===== src/rtl/if_id_latch.sv =====
// IF/ID pipeline register: latches fetched instruction and PC+4, splits decode fields,
// detects HALT (sticky) and counts loaded valid non-HALT instructions. Latency 1 cycle.
module if_id_latch #(
    parameter int                   NB_DATA     = 32,
    parameter int                   NB_IMM      = 16,
    parameter int                   NB_OPCODE   = 6,
    parameter logic [NB_OPCODE-1:0] HALT_OPCODE = 6'h3F,
    parameter int                   NB_CNT      = 16
) (
    input  logic               i_clk,
    input  logic               i_reset,
    input  logic               i_enable,
    input  logic               i_stall,
    input  logic               i_flush,
    input  logic               i_valid,
    input  logic [NB_DATA-1:0] i_instruction,
    input  logic [NB_DATA-1:0] i_pc_plus4,
    output logic               o_valid,
    output logic [NB_DATA-1:0] o_instruction,
    output logic [NB_DATA-1:0] o_pc_plus4,
    output logic [5:0]         o_opcode,
    output logic [4:0]         o_rs,
    output logic [4:0]         o_rt,
    output logic [4:0]         o_rd,
    output logic [4:0]         o_shamt,
    output logic [5:0]         o_funct,
    output logic [NB_IMM-1:0]  o_immediate,
    output logic [25:0]        o_jump_target,
    output logic               o_halt,
    output logic [NB_CNT-1:0]  o_inst_count
);

    logic               valid_q;
    logic [NB_DATA-1:0] instr_q;
    logic [NB_DATA-1:0] pc_q;
    logic               halt_q;
    logic [NB_CNT-1:0]  cnt_q;
    logic               in_is_halt;

    assign in_is_halt = (i_instruction[NB_DATA-1 -: NB_OPCODE] == HALT_OPCODE);

    always_ff @(posedge i_clk) begin
        if (!i_reset) begin
            valid_q <= 1'b0;
            instr_q <= '0;
            pc_q    <= '0;
            halt_q  <= 1'b0;
            cnt_q   <= '0;
        end else if (i_enable && !halt_q) begin
            // Flush outranks stall: a taken branch must squash even a stalled slot.
            if (i_flush) begin
                valid_q <= 1'b0;
                instr_q <= '0;
                pc_q    <= '0;
            end else if (!i_stall) begin
                valid_q <= i_valid;
                instr_q <= i_valid ? i_instruction : '0;
                pc_q    <= i_pc_plus4;
                if (i_valid && in_is_halt) begin
                    halt_q <= 1'b1;
                end else if (i_valid && (cnt_q != {NB_CNT{1'b1}})) begin
                    cnt_q <= cnt_q + 1'b1;
                end
            end
        end
    end

    assign o_valid       = valid_q;
    assign o_instruction = instr_q;
    assign o_pc_plus4    = pc_q;
    assign o_halt        = halt_q;
    assign o_inst_count  = cnt_q;

    assign o_opcode      = instr_q[31:26];
    assign o_rs          = instr_q[25:21];
    assign o_rt          = instr_q[20:16];
    assign o_rd          = instr_q[15:11];
    assign o_shamt       = instr_q[10:6];
    assign o_funct       = instr_q[5:0];
    assign o_immediate   = instr_q[NB_IMM-1:0];
    assign o_jump_target = instr_q[25:0];

endmodule


===== config.mk =====
export PLATFORM = ihp-sg13g2
export DESIGN_NAME = if_id_latch
export DESIGN_NICKNAME = d
export VERILOG_FILES = /design/src/rtl/if_id_latch.sv
export SDC_FILE = /design/constraint.sdc
export NUM_CORES = 1
export LEC_CHECK = 0
export BUFFER_PORTS_ARGS = -buffer_cell sg13g2_buf_2
export CAP_MARGIN = 20
export CORE_MARGIN = 25
export CORE_UTILIZATION = 42
export DETAILED_ROUTE_END_ITERATION = 12
export MAX_ROUTING_LAYER = Metal4
export PLACE_DENSITY = 0.84
export REMOVE_ABC_BUFFERS = 1
export SYNTH_ARGS = -nofsm -noshare
export SYNTH_HDL_FRONTEND = slang
export SYNTH_SLANG_ARGS = --single-unit
export TNS_END_PERCENT = 30

===== constraint.sdc =====
create_clock -name i_clk -period 1.19 [get_ports i_clk]
set_input_delay 0.119 -clock i_clk [delete_from_list [all_inputs] [get_ports i_clk]]
set_output_delay 0.119 -clock i_clk [all_outputs]
set_load 0.01 [all_outputs]

==> flow_summary_export.csv, run 1 <==
group,metric,value,unit
status,status,"complete, but fails checks",
status,violations,"fanout limit, setup timing",
timing,slew_headroom,0.916,
route,wl_metal4,1080,um
critical_path,cp_slowest_cell,"or4_2",
route,wl_metal2,13400,um
floorplanning,rows,33,
placed_design,place_area,9390,um^2
finish,fill_cells,752,
floorplanning,die_height,179,um
placed_design,finalWeightedCongestion,0.772,
pwr,leakagePower,394,nW
timing,period_share,1.04,
timing,final.setup_skew,0.00522,ns
route,wl_metal3,8050,um
clocking,cts_htree_levels,4,
pwr,powerDensity,551,nW/um^2
timing,whs,0.0238,ns
placed_design,portBuffers,225,
clocking,clk_latency,0.33,ns
placed_design,pre_cts_ws,-0.0457,ns
timing,finalHoldViolCount,0,
grt,grt_max_degree,17,
timing,setup_tns,-0.156,ns
grt,antenna_found_initial,0,
finish,layout.nets,855,
timing,worstMarginPinSlew,0.209,ns
placed_design,dpl.hpwl,17000,um
grt,grt_overflow,0,
timing,slew_viol_final,0,
clocking,cts_root_buf,"buf_4",
floorplanning,tap_cells,0,
synth,netlist.area_leader.share,0.576,
critical_path,path_max_fanout,6,
run,maxCapViolations,0,
critical_path,crit_required,1.40,ns
timing,rsz0062_at_grt,"yes",
finish,final_area,11100,um^2
finish,syn_to_final_growth,59.8,%
finish,final_cell_mix,"buf_2 (243), tiehi (82), dfrbpq_1 (76)",
grt,grt_pass1_vias,4102,
route,vias,4225,
floorplanning,die_w,179,um
clocking,cts_made_buffers,17,
synth,seq_area_frac_synth,0.576,
route,drt-total-wl,22600,um
synth,ys_warn_count,1,
synth,netlist_instances,420,
placed_design,place_inst,693,
synth,syn_avg_cell_area,16.6,um^2
critical_path,critPathKind,"flop to flop",
route,drt_iter0_markers,213,
route,ant_nets,0,
critical_path,start_kind,"flop",
route,vias_per_cell,5.30,
critical_path,cp.arrival,1.45,ns
finish,drive_above_1_share,0.361,
synth,synth_cell_types,28,
grt,grt_pass1_wl,31100,um
finish,utilization,0.697,
timing,setup_viol,6,
synth,synth_area,6970,um^2
floorplanning,dieArea,32000,um^2
synth,ys_seq_elements,82,
floorplanning,initial_core_util,0.436,
grt,grt.total_usage,0.124,
timing,max_freq,812,MHz
critical_path,critPathMaxStageDelay,0.28,ns
finish,final_common_cell,"buf_2",
route,wl_per_cell,28.3,um
timing,drv_fanout,1,
pwr,peakVddDrop,10.5,mV
clocking,clock_sink_count,82,
floorplanning,core,16000,um^2
finish,finalNonFillerCells,797,
route,route.detailed.drc,0,
critical_path,path_cells,"nand2b_1 -> or4_2 -> or3_1 -> nor3_1 -> mux2_1",
critical_path,cp-end-kind,"flop",
clocking,cts_max_path_buffers,2,
timing,layout_setup_ws,-0.0420,ns
worst_hold_path,hold_class,"input pin to flop",
floorplanning,ioPinCount,226,
clocking,tritoncts,"done",
clocking,clk_pin_slew,0.04,ns
finish,diodes,0,
synth,ys.flop_type,"dfrbpq_1",
synth,synthTopCellsByArea,"dfrbpq_1 (58%), buf_1 (9.8%), a22oi_1 (7.8%)",
pwr,p_total,6.13,mW
route,drt-pass1-iter-count,5,
synth,yosysTopAreaCell,"dfrbpq_1",
timing,min_period,1.23,ns
power breakdown:
group	internal, mW	switching (mW)
combinational	0.281	0.243
sequential	3.79	0.0242
clock	1.05	0.749
total	5.12	1.02
layout make-up:
cell class	count	area [um^2]	area share
Sequential cell	82	4030	0.362
Timing Repair Buffer	364	3770	0.339
Multi-Input combinational cell	230	2230	0.200
Tie cell	82	595	0.0534
Clock buffer	17	392	0.0352
Clock inverter	14	76.2	0.00684
Inverter	8	43.5	0.00391
routing by layer:
metal | track usage | part of all wire | vias up
Metal3 | 0.117 | 0.36 | 158
Metal1 | - | - | 2102
Metal2 | 0.253 | 0.60 | 1965
Metal5 | - | 0 | -
Metal4 | 0.00415 | 0.048 | 0
timing repair:
action / 4_1_cts / 5_1_grt
hold endpoints to repair: 60 / 4
setup endpoints to repair: 7 / 45
gates resized for setup: 3 / 37
pin swaps: 1 / 10
hold buffers: 60 / 4
setup buffers: 0 / 9
synthesized netlist by cell type (2+ instances only):
cell type	n
nand2_1	22
nor2_1	65
mux2_1	2
nand3_1	18
inv_1	8
a21o_1	3
and2_1	4
nor4_1	7
a21oi_1	24
nor3_1	4
and3_1	2
nand2b_1	3
dfrbpq_1	82
xnor2_1	6
nor2b_1	2
buf_2	4
a22oi_1	50
buf_1	94
o21ai_1	3
nand4_1	7
or3_1	3
path summary, 6_finish.rpt:
kind                startpoint                end  slack, ns  cells past startpoint
max reg2reg             o_halt    o_inst_count[8]      -0.04                      5
min          i_instruction[26]  o_instruction[26]       0.02                      3
min reg2reg            o_valid            o_valid       0.30                      2
max                     o_halt    o_inst_count[8]      -0.04                      5
kinds of logic (layout without fill, tap and decap cells):
logic type	Yosys count	after routing	share of synthesized area
flip-flops	82	82	0.576
XOR/XNOR	6	6	0.0125
AND/OR/NAND/NOR	142	142	0.174
other	1	82	0.00104
multiplexers	2	2	0.00521
buffers and inverters	107	403	0.113
AO/OA/AOI/OAI	80	80	0.118
sequential cells by signal, summed over array words and instances (netlist names):
signal	cells
o_halt	1
o_instruction	32
o_pc_plus4	32
o_inst_count	16
o_valid	1
critical path, delay by kind of cell (launching register included):
family,cells,cell delay [ns]
AND/OR/NAND/NOR,4,0.75
multiplexers,1,0.19
flip-flops,1,0.18
Power figures use the tool's default switching activity.
==> run 2, diff against run 1 <==
--- a/config.mk
+++ b/config.mk
@@ -10,6 +10,7 @@
 export CORE_MARGIN = 25
 export CORE_UTILIZATION = 42
 export DETAILED_ROUTE_END_ITERATION = 12
+export GPL_TIMING_DRIVEN = 0
 export MAX_ROUTING_LAYER = Metal4
 export PLACE_DENSITY = 0.84
 export REMOVE_ABC_BUFFERS = 1
==> flow_summary_export.csv, run 2 (same netlist as run 1, synthesis figures left out) <==
group,metric,value,unit
grt,grt_pass1_wl,32800,um
clocking,cts_root_buf,"buf_4",
critical_path,start_kind,"flop",
floorplanning,die_w,179,um
pwr,p_sw_frac,0.169,
worst_hold_path,hold_class,"input pin to flop",
run,maxCapViolations,0,
timing,max_freq,760,MHz
finish,layout.nets,851,
route,route.detailed.drc,0,
finish,syn_to_final_growth,61.3,%
worst_hold_path,min_to,"o_inst_count[11]",
route,drt_iter0_markers,276,
status,violations,"fanout limit, setup timing",
clocking,cts_made_buffers,17,
grt,grt.total_usage,0.131,
timing,min_period,1.32,ns
clocking,clock_sink_count,82,
route,ant_nets,0,
floorplanning,die_height,179,um
critical_path,crit_required,1.40,ns
critical_path,cp.arrival,1.53,ns
finish,fill_cells,724,
floorplanning,rows,33,
critical_path,cp_slowest_cell,"or4_2",
critical_path,crit_buf_inv,2,
critical_path,critPathKind,"flop to flop",
worst_hold_path,min_from,"i_reset",
status,status,"complete, but fails checks",
placed_design,place_inst,667,
timing,setup_viol,12,
critical_path,cp_top_family,"simple AND/OR/NAND/NOR gates",
route,drt-pass1-iter-count,4,
placed_design,finalWeightedCongestion,0.767,
route,wl_metal3,8390,um
grt,antenna_found_initial,0,
floorplanning,tap_cells,0,
grt,grt_busiest_layer,"Metal2",
finish,finalNonFillerCells,793,
pwr,powerDensity,549,nW/um^2
timing,slew_headroom,0.914,
pwr,peakVddDrop,11.0,mV
critical_path,timing.rr.start,"o_halt",
grt,grt_max_degree,17,
critical_path,ff2ff_setup_slack,-0.13,ns
finish,drive_above_1_share,0.378,
pwr,p_clk_frac,0.294,
timing,layout_setup_ws,-0.125,ns
grt,grt_overflow,0,
pwr,power_switching,1.04,mW
critical_path,path_cells,"nand2b_2 -> or4_2 -> buf_8 -> or3_1 -> buf_1 -> nor3_2 -> mux2_1",
route,vias,4221,
worst_hold_path,hold_depth,4,
finish,diodes,0,
route,wl_metal2,14400,um
placed_design,dpl.hpwl,17000,um
timing,drv_fanout,1,
route,vias_per_cell,5.32,
critical_path,cp-end-kind,"flop",
route,drt-total-wl,23700,um
floorplanning,ioPinCount,226,
timing,finalHoldViolCount,0,
timing,worstMarginPinSlew,0.217,ns
grt,grtUsagemetal4,0.00214,
grt,grt_pass1_vias,4083,
timing,period_share,1.11,
placed_design,portBuffers,225,
placed_design,pre_cts_ws,-0.354,ns
grt,use_metal3,0.118,
clocking,clk_latency,0.33,ns
critical_path,critPathMaxStageDelay,0.24,ns
critical_path,r2r-end,"o_inst_count[9]",
pwr,leakagePower,395,nW
floorplanning,core,16000,um^2
timing,slew_viol_final,0,
pwr,p_seq_frac,0.619,
timing,final.setup_skew,0.00311,ns
grt,grtUsagemetal2,0.277,
clocking,cts_htree_levels,4,
floorplanning,initial_core_util,0.436,
finish,final_common_cell,"buf_2",
critical_path,reg2reg_depth,7,
clocking,cts_max_path_buffers,2,
pwr,internal_power,5.12,mW
critical_path,path_max_fanout,4,
timing,rsz0062_at_grt,"yes",
route,wl_metal4,885,um
clocking,tritoncts,"done",
route,wl_per_cell,29.9,um
clocking,clk_pin_slew,0.04,ns
pwr,comb_power_share,0.087,
finish,final_cell_mix,"buf_2 (236), tiehi (82), dfrbpq_1 (67)",
floorplanning,dieArea,32000,um^2
run 2: cell count changes in the layout (fill, tap and decap cells not counted), sizes merged:
cell	previous run	this run
buf	317	311
dlygate4sd3	64	66
run 2: worst max path at each step:
| stage | start | endpoint | slack [ns] | cells after the start |
|---|---|---|---|---|
| after CTS | o_halt | o_inst_count[7] | -0.1 | 7 |
| after floorplan | o_halt | o_instruction[13] | -0.37 | 5 |
| final | o_halt | o_inst_count[9] | -0.13 | 7 |
| after global routing | o_inst_count[0] | o_inst_count[8] | -0.16 | 8 |
| after global placement | o_halt | o_instruction[25] | -0.78 | 5 |
| after detailed placement | o_halt | o_inst_count[8] | -0.35 | 7 |
run 2: worst reg2reg max path: stages (launching register included):
cell and delay, ns:
dfrbpq_2 0.18, nand2b_2 0.11, or4_2 0.24, buf_8 0.10
or3_1 0.18, buf_1 0.10, nor3_2 0.10, mux2_1 0.18
run 2: metal layers:
metal   part of all wire  vias to the layer above
Metal5                 0                        -
Metal3              0.35                      166
Metal1                 -                     2093
Metal2              0.61                     1962
Metal4             0.037                        0
run 2: power groups by stage:
stage	logic (mW)	registers [mW]	clock network, mW
global placement	0.321	3.85	0
detailed placement	0.358	3.85	0
floorplan	0.113	3.87	0
global route	0.578	3.82	1.96
finish	0.537	3.81	1.82
CTS	0.510	3.81	1.85
run 2: timing repair:
action | CTS | global route
setup buffers | 16 | 17
resized for setup | 30 | 36
pin swaps | 10 | 24
setup endpoints to repair | 56 | 67
endpoints found under the hold margin | 65 | 1
hold buffers | 65 | 1
run 2: stage by stage:
| stage | power (mW) | hold slack, ns | instance area (um^2) | setup TNS, ns | utilization |
|---|---|---|---|---|---|
| after floorplan | 3.98 | 0.201 | 6820 | -13.34 | - |
| after detailed placement | 4.21 | 0.295 | 9150 | -9.01 | 0.572 |
| after global placement | 4.17 | 0.283 | 8860 | -44.69 | 0.554 |
| after global routing | 6.35 | 0.0531 | 11200 | -2.05 | 0.703 |
| final | 6.17 | 0.0677 | 11200 | -0.529 | 0.703 |
| after CTS | 6.17 | 0.00104 | 10900 | -0.651 | 0.684 |
run 2: cell type report:
type | count | area, um^2 | share of cell area
sequential | 82 | 4040 | 0.360
inverter | 8 | 43.5 | 0.00387
multi-input combinational | 230 | 2270 | 0.202
clock inverter | 14 | 76.2 | 0.00678
tie | 82 | 595 | 0.0529
clock buffer | 17 | 392 | 0.0349
timing repair buffer | 360 | 3820 | 0.340
==> run 3, diff against run 2 <==
--- a/config.mk
+++ b/config.mk
@@ -5,14 +5,14 @@
 export SDC_FILE = /design/constraint.sdc
 export NUM_CORES = 1
 export LEC_CHECK = 0
+export ABC_AREA = 1
 export BUFFER_PORTS_ARGS = -buffer_cell sg13g2_buf_2
-export CAP_MARGIN = 20
 export CORE_MARGIN = 25
 export CORE_UTILIZATION = 42
 export DETAILED_ROUTE_END_ITERATION = 12
 export GPL_TIMING_DRIVEN = 0
 export MAX_ROUTING_LAYER = Metal4
-export PLACE_DENSITY = 0.84
+export PLACE_DENSITY = 0.78
 export REMOVE_ABC_BUFFERS = 1
 export SYNTH_ARGS = -nofsm -noshare
 export SYNTH_HDL_FRONTEND = slang
==> flow_summary_export.csv, run 3 <==
group,metric,value,unit
pwr,peakVddDrop,19.6,mV
clocking,cts_max_path_buffers,2,
finish,final_area,11500,um^2
critical_path,start_kind,"flop",
timing,rsz0062_at_grt,"yes",
critical_path,path_cells,"nand2_2 -> nor3_2 -> buf_2 -> nand3_1 -> nor2b_1 -> nand3_1 -> buf_4 -> buf_2 -> nor2_2 -> nand2_2 -> nor2b_1 -> nor2b_1 -> nor2_1",
grt,grt_pass1_vias,4324,
critical_path,critPathLaunch,"o_inst_count[0]",
route,vias_per_cell,5.19,
critical_path,critPathMaxStageDelay,0.19,ns
run,maxCapViolations,0,
route,drt_iter0_markers,381,
critical_path,reg2reg_depth,13,
critical_path,cp_slowest_cell,"dfrbpq_2",
grt,grt_pass1_wl,34000,um
critical_path,path_max_fanout,3,
synth,synth_cell_types,22,
route,drt-total-wl,23800,um
floorplanning,tap_cells,0,
grt,grt_max_degree,17,
critical_path,crit_required,1.40,ns
timing,min_period,1.47,ns
timing,drv_fanout,1,
timing,setup_tns,-3.70,ns
placed_design,finalWeightedCongestion,0.753,
synth,ys.flop_type,"dfrbpq_1",
timing,max_freq,681,MHz
worst_hold_path,hold_class,"input pin to flop",
clocking,cts_root_buf,"buf_4",
route,ant_nets,0,
route,wl_metal3,8980,um
timing,slew_viol_final,0,
finish,seqCellArea,4020,um^2
pwr,powerDensity,541,nW/um^2
critical_path,ff2ff_setup_slack,-0.28,ns
status,status,"complete, but fails checks",
grt,grt_overflow,0,
placed_design,portBuffers,225,
floorplanning,die_height,179,um
synth,seq_area_frac_synth,0.576,
timing,period_share,1.23,
synth,synthTopCellsByArea,"dfrbpq_1 (58%), buf_1 (9.9%), a22oi_1 (7.8%)",
timing,whs,0.0642,ns
timing,finalHoldViolCount,0,
synth,synth.most_common_cell,"buf_1",
finish,multiInputGateArea,2220,um^2
pwr,leakagePower,376,nW
floorplanning,ioPinCount,226,
route,vias,4400,
route,drt-pass1-iter-count,4,
timing,setup_viol,23,
synth,synth_common_cells,"buf_1 (95), dfrbpq_1 (82), nor2_1 (61), a22oi_1 (50), nand2_1 (41)",
finish,syn_to_final_growth,65.3,%
route,wl_per_cell,28.1,um
timing,layout_setup_ws,-0.279,ns
grt,grt.total_usage,0.137,
floorplanning,rows,33,
floorplanning,initial_core_util,0.437,
finish,fill_cells,713,
critical_path,cp-endpoint,"o_inst_count[10]",
finish,layout.nets,905,
clocking,clk_pin_slew,0.04,ns
synth,synth_area,6980,um^2
finish,diodes,0,
route,wl_metal4,1310,um
placed_design,dpl.hpwl,16800,um
floorplanning,core,16000,um^2
clocking,clock_sink_count,82,
clocking,cts_made_buffers,17,
clocking,tritoncts,"done",
timing,final.setup_skew,0.00475,ns
synth,ys_seq_elements,82,
synth,netlist.area_leader.share,0.576,
synth,netlist_instances,440,
critical_path,r2r-end,"o_inst_count[10]",
critical_path,cp-end-kind,"flop",
critical_path,critPathMostFrequentCell,"nor2b_1",
grt,antenna_found_initial,0,
finish,finalNonFillerCells,847,
finish,drive_above_1_share,0.370,
route,route.detailed.drc,0,
critical_path,timing.rr.start,"o_inst_count[0]",
critical_path,critPathKind,"flop to flop",
finish,final_cell_mix,"buf_2 (246), tiehi (82), dfrbpq_1 (78)",
floorplanning,dieArea,32000,um^2
clocking,clk_latency,0.34,ns
synth,yosysTopAreaCell,"dfrbpq_1",
timing,worstMarginPinSlew,0.220,ns
synth,syn_avg_cell_area,15.9,um^2
placed_design,place_inst,688,
critical_path,cp.arrival,1.68,ns
route,wl_metal2,13500,um
synth,ys_warn_count,1,
floorplanning,die_w,179,um
status,violations,"fanout limit, setup timing",
placed_design,place_area,9180,um^2
pwr,p_total,6.25,mW
timing,slew_headroom,0.912,
clocking,cts_htree_levels,4,
finish,final_common_cell,"buf_2",
## run 3: cell count changes after synthesis, moves of 4 or more
cell / delta
nand3_1: +11
nor2b_1: +9
nand4_1: -4
nor4_1: -7
nor2_1: -4
inv_1: +9
nand2_1: +19
## run 3: final cells by class
type                       instances  area share
sequential                        82       0.349
multi-input combinational        240       0.192
clock inverter                    14     0.00660
tie                               82      0.0516
inverter                          19      0.0115
timing repair buffer             393       0.356
clock buffer                      17      0.0340
## run 3: per-stage QoR
| step | worst slack, ns | util |
|---|---|---|
| 3_5_place_dp | -0.951 | 0.574 |
| 5_1_grt | -0.371 | 0.722 |
| 6_report | -0.279 | 0.722 |
| 3_3_place_gp | -1.40 | 0.556 |
| 4_1_cts | -0.201 | 0.719 |
| 2_1_floorplan | -0.771 | - |
## run 3: cell families after synthesis
| family | Yosys count | synth area share |
|---|---|---|
| AOI/OAI and AO/OA | 79 | 0.116 |
| xor gates and xnor gates | 4 | 0.00832 |
| buffers and inverters | 117 | 0.118 |
| DFF | 82 | 0.576 |
| other | 1 | 0.00104 |
| and+or+nand+nor | 157 | 0.181 |
## run 3: where the power goes
part | switching (mW) | internal [mW]
Sequential | 0.0281 | 3.80
Combinational | 0.277 | 0.325
Clock | 0.770 | 1.05
## run 3: timing repair
| item | in CTS | in global routing |
|---|---|---|
| gates resized for setup | 56 | 31 |
| endpoints found under the hold margin | 64 | 0 |
| cloned | 0 | 0 |
| setup buffers | 80 | 13 |
| pin swaps | 24 | 20 |
| hold buffers | 64 | 0 |
| endpoints found under the setup margin | 77 | 79 |
## run 3: how the worst min path moves through the flow
stage / startpoint / endpoint / slack, ns / cells after the start
detailed placement: o_inst_count[15] / o_inst_count[15] / 0.29 / 2
global route: i_reset / o_inst_count[13] / 0.05 / 4
finish: i_reset / o_inst_count[13] / 0.06 / 4
floorplan: i_reset / o_inst_count[13] / 0.20 / 2
CTS: i_reset / o_inst_count[13] / 0.04 / 4
global placement: o_inst_count[15] / o_inst_count[15] / 0.29 / 2
## run 3: layer usage
| layer | global-route usage | part of all wire | vias to the layer above |
|---|---|---|---|
| Metal3 | 0.129 | 0.38 | 214 |
| Metal5 | - | 0 | - |
| Metal1 | - | - | 2186 |
| Metal4 | 0.00343 | 0.055 | 0 |
| Metal2 | 0.280 | 0.57 | 2000 |
## run 3: worst max-delay path, delay by kind of cell (launching register included)
kind	cells	cell delay, ns
buf+inv	3	0.31
flops	1	0.19
simple gates	10	0.84
